<file path="config.mk">
export PLATFORM = ihp-sg13g2
export DESIGN_NAME = lpc_frame_scheduler
export DESIGN_NICKNAME = d
export VERILOG_FILES = /design/src/rtl/lpc_frame_scheduler.sv
export SDC_FILE = /design/constraint.sdc
export NUM_CORES = 1
export LEC_CHECK = 0
export ABC_CLOCK_PERIOD_IN_PS = 1400
export BUFFER_PORTS_ARGS = -buffer_cell sg13g2_buf_2
export CAP_MARGIN = 0
export CORE_MARGIN = 20
export CORE_UTILIZATION = 55
export DETAILED_ROUTE_END_ITERATION = 10
export PLACE_DENSITY_LB_ADDON = 0.1
export SLEW_MARGIN = 20
export SYNTH_ARGS = -nofsm -noshare
export SYNTH_HDL_FRONTEND = slang
export SYNTH_SLANG_ARGS = --single-unit
export TNS_END_PERCENT = 100
</file>
<file path="constraint.sdc">
create_clock -name clk -period 1.4 [get_ports clk]
set_input_delay 0.14 -clock clk [delete_from_list [all_inputs] [get_ports clk]]
set_output_delay 0.14 -clock clk [all_outputs]
set_load 0.01 [all_outputs]
</file>
<file path="src/rtl/lpc_frame_scheduler.sv">
// Ping-pong framer: fills FRAME_LEN-sample banks and kicks the LPC encoder on each full bank.
// Optional macro LPC_SCHED_DROP_EN: real-time mode, samples arriving during STALL are discarded.
module lpc_frame_scheduler #(
  parameter int FRAME_LEN = 160,
  parameter int ADDR_W    = 8,
  parameter int FCNT_W    = 16
) (
  input  logic              clk,
  input  logic              reset,
  input  logic              enable,
  input  logic              sample_valid,
  output logic              sample_ready,
  output logic              wr_en,
  output logic              wr_bank,
  output logic [ADDR_W-1:0] wr_addr,
  output logic              enc_start,
  output logic              enc_bank,
  input  logic              enc_done,
  output logic [FCNT_W-1:0] frame_count,
  output logic              overrun,
  input  logic              overrun_clr
);

  typedef enum logic [0:0] {FILL, STALL} state_t;

  localparam logic [ADDR_W-1:0] LAST_ADDR = ADDR_W'(FRAME_LEN - 1);

  state_t state_reg;
  logic   busy_reg;
  logic   accept;
  logic   drop;
  logic   done_eff;
  logic   swap;

  // A done pulse only counts while an encode is actually running, and never
  // in the cycle its own start pulse is being issued.
  assign done_eff = enc_done & busy_reg & ~enc_start;

  always_comb begin
    sample_ready = 1'b0;
    drop         = 1'b0;
    if (!reset) begin
      case (state_reg)
        FILL:  sample_ready = enable;
        STALL: begin
`ifdef LPC_SCHED_DROP_EN
          sample_ready = enable;
          drop         = 1'b1;
`else
          sample_ready = 1'b0;
`endif
        end
        default: sample_ready = 1'b0;
      endcase
    end
  end

  assign accept = sample_valid & sample_ready;
  assign wr_en  = accept & ~drop;

  always_comb begin
    swap = 1'b0;
    if (!reset) begin
      if (state_reg == FILL)
        swap = wr_en && (wr_addr == LAST_ADDR) && (!busy_reg || done_eff);
      else
        swap = done_eff;
    end
  end

  always_ff @(posedge clk) begin
    if (reset) begin
      state_reg   <= FILL;
      wr_bank     <= 1'b0;
      wr_addr     <= '0;
      enc_start   <= 1'b0;
      enc_bank    <= 1'b0;
      busy_reg    <= 1'b0;
      frame_count <= '0;
      overrun     <= 1'b0;
    end else begin
      enc_start <= 1'b0;

      if (enc_start)
        busy_reg <= 1'b1;
      else if (enc_done)
        busy_reg <= 1'b0;

      // Set has priority over clear so a simultaneous clear cannot hide a loss.
      if (sample_valid && state_reg == STALL)
        overrun <= 1'b1;
      else if (overrun_clr)
        overrun <= 1'b0;

      case (state_reg)
        FILL: begin
          if (wr_en) begin
            if (wr_addr == LAST_ADDR) begin
              wr_addr <= '0;
              if (!swap)
                state_reg <= STALL;
            end else begin
              wr_addr <= wr_addr + 1'b1;
            end
          end
        end
        STALL: begin
          wr_addr <= '0;
          if (swap)
            state_reg <= FILL;
        end
        default: state_reg <= FILL;
      endcase

      if (swap) begin
        enc_start   <= 1'b1;
        enc_bank    <= wr_bank;
        wr_bank     <= ~wr_bank;
        frame_count <= frame_count + 1'b1;
      end
    end
  end

endmodule

</file>
==> summary.md <==
| Metric | Value |
|---|---|
| Critical path fanouts, max | `8` |
| Most frequent cells in the layout | `buf_2, dfrbpq_1, tiehi, nor2_1, a21oi_1` |
| Final Max Slew Viols | `0` |
| RSZ-0062 raised after global routing | `false` |
| Final setup fails | `0` |
| Net count, final | `266` |
| Max-fanout violation count | `0` |
| Drt wl/cell | `20.3 um` |
| Die area | `0.0132 mm^2` |
| Leak | `119 nW` |
| Critical path data required time | `1.50 ns` |
| Post-Synthesis Cells | `182` |
| Outcome | `complete, no violations` |
| Vias per Instance | `5.30` |
| Synth Cell Area | `0.00307 mm^2` |
| Regs by FF count | `frame_count: 16 flops, wr_addr: 8 flops` |
| Synth Area per Inst | `16.9 um^2` |
| Reg2reg path depth | `7` |
| Die Y | `115 um` |
| P&R area growth vs syn | `21.1%` |
| Post-route DRC | `0` |
| Drt total wl | `5280 um` |
| Largest net degree at the start of global routing | `9` |
| Yosys warns | `1` |
| Final core utilization | `69.7%` |
| Most used routing layer | `Metal2` |
| CTS tree | `done` |
| Post-CTS Setup Inserts | `0` |
| Inserted Clock Buffers | `9` |
| Critical path buffer and inverter count | `2` |
| P per Cell Area | `450 mW/mm^2` |
| Setup TNS | `0 ns` |
| Antenna violations before repair | `0` |
| Crit Path Class | `flip-flop to flip-flop` |
| Pre-antenna DRT Iters | `4` |
| Metal3 Track Usage GR | `8.66%` |
| Worst path depth | `7` |
| Metal2 Usage GRT | `16.8%` |
| Layout fillers | `258` |
| Hold Path Class | `input pin to flip-flop` |
| Worst setup EP type | `flip-flop` |
| Fmax | `749 MHz` |
| Global-route wire length before repair | `8610 um` |
| Most used DFF post-synth | `dfrbpq_1` |
| Hold Path Depth | `4` |
| Initial Util | `57.5%` |
| Total core area | `0.00534 mm^2` |
| Metal4 GRT Util | `0%` |
| Min Clock Period, post-route | `1.34 ns` |
| Htree depth | `3` |
| Commonest non-fill, non-tap cell in the layout | `buf_2` |
| Rows | `19` |
| Fraction of layout cells with a size suffix above 1 | `21.9%` |
| Final hold vios | `0` |
| Vias in the first global route | `1389` |
| Root buffer cell | `buf_4` |
| Gate family responsible for the most delay along the worst path | `simple AND/OR/NAND/NOR gates` |
| Worst-path cell chain | `or2_1, nor4_2, a22oi_1, buf_2, buf_1, or4_1, nand3_1` |
| CP peak stage delay | `0.22 ns` |
| Flops & latches, synth | `30` |
| VDD IR-drop max | `5410 uV` |
| Number of port buffers | `35` |
| CP max stage cell | `or4_1` |
| Clock transition at path regs | `0.04 ns` |
| Antenna diode count | `0` |
| Number of distinct library cells after synthesis | `30` |
| Critical Path AT | `1.44 ns` |
| Sink Count | `30` |
| Gpl congestion | `0.474` |
| Iter 0 DRT Violations | `67` |
| Crit share post-route | `95.4%` |
| Gr ovfl total | `0` |
| Clock latency on the worst-skew pair | `0.22 ns` |
| IO Pins | `36` |
| Tapcell count | `0` |
| Register area share after synthesis | `47.8%` |
| Die X | `115 um` |
| GRT Overall Usage | `6.10%` |
| Detailed-route via count | `1377` |
| Final HPWL DP | `4310 um` |
| Routed Antenna Nets | `0` |
| Critical Path Source Type | `flip-flop` |
| Max reg flops | `16` |
| Worst slew margin | `91.4%` |
| Fin Clk Skew | `0.00635 ns` |
| MaxCap Viol Count | `0` |
| Max Root-Sink Buffers | `2` |
| Worst Tran Pin Value | `0.217 ns` |
| Reg with most FFs | `frame_count` |
cell usage after synthesis (6+ instances only):
master	number	area share, %
nand2_1	12	2.8
a21oi_1	13	3.8
nand3_1	6	1.8
nor2_1	23	5.4
nor4_2	6	4.3
or3_1	7	2.9
o21ai_1	8	2.4
dfrbpq_1	30	48
nand2b_1	6	1.8
nor2b_1	10	3.0
mux2_1	10	5.9
buf_1	6	1.4
inv_1	8	1.4
worst paths after layout:
path	start	to	slack [ns]
worst min register to register	enc_start	busy_reg	0.29
worst max-delay path	state_reg	frame_count[1]	0.06
worst max register to register	state_reg	frame_count[1]	0.06
worst min-delay path	overrun_clr	overrun	0.14
kinds of logic (layout without fill, tap and decap cells):
logic type	Yosys count	in the layout	share of synthesized area (%)
buffers and inverters	19	68	5.61
AO/OA/AOI/OAI	24	24	7.38
XOR/XNOR	6	6	2.83
other	1	30	0.236
flip-flops	30	30	47.8
multiplexers	10	10	5.90
AND/OR/NAND/NOR	92	92	30.2
tightest hold or removal path, stage by stage:
cell and delay, ns:
buf_2 0.05, inv_1 0.03, a22oi_1 0.06, nor2_1 0.04
timing repair:
action,CTS,global route
endpoints found under the setup margin,0,4
hold buffers,0,0
resized for setup,0,3
hold endpoints to repair,0,0
report_power, final:
part / total, W / internal [W] / switching (W)
Combinational: 0.0000602 / 0.0000204 / 0.0000398
Sequential: 0.00117 / 0.00117 / 0.00000597
Clock: 0.000442 / 0.000239 / 0.000203
Total: 0.00168 / 0.00143 / 0.000249
metal layers:
metal | routed length [um] | part of all wire [%]
Metal4 | 150 | 2.8
Metal2 | 3050 | 58
Metal5 | 0 | 0
Metal3 | 2080 | 39
final cells by class:
type                    instances  area [um^2]  share of cell area [%]
tie cells                      30          218                    5.85
inverters                       8         43.5                    1.17
multi-input cells             132         1430                    38.3
repair buffers                 49          425                    11.4
flip-flops and latches         30         1470                    39.5
clock inverters                 2         10.9                   0.292
clock buffers                   9          131                    3.51
per-stage QoR:
| step | total power (W) | cell area, um^2 | hold WS [ns] | cells | setup WS (ns) |
|---|---|---|---|---|---|
| 6_report | 0.00168 | 3720 | 0.137 | 260 | 0.0642 |
| 5_1_grt | 0.00173 | 3720 | 0.124 | 260 | 0.00126 |
| 4_1_cts | 0.00169 | 3720 | 0.127 | 260 | 0.0614 |
| 2_1_floorplan | 0.00123 | 3280 | 0.277 | 211 | 0.164 |
| 3_3_place_gp | 0.00124 | 3580 | 0.277 | 249 | 0.119 |
| 3_5_place_dp | 0.00125 | 3580 | 0.290 | 249 | 0.0677 |
Power figures use the tool's default switching activity.
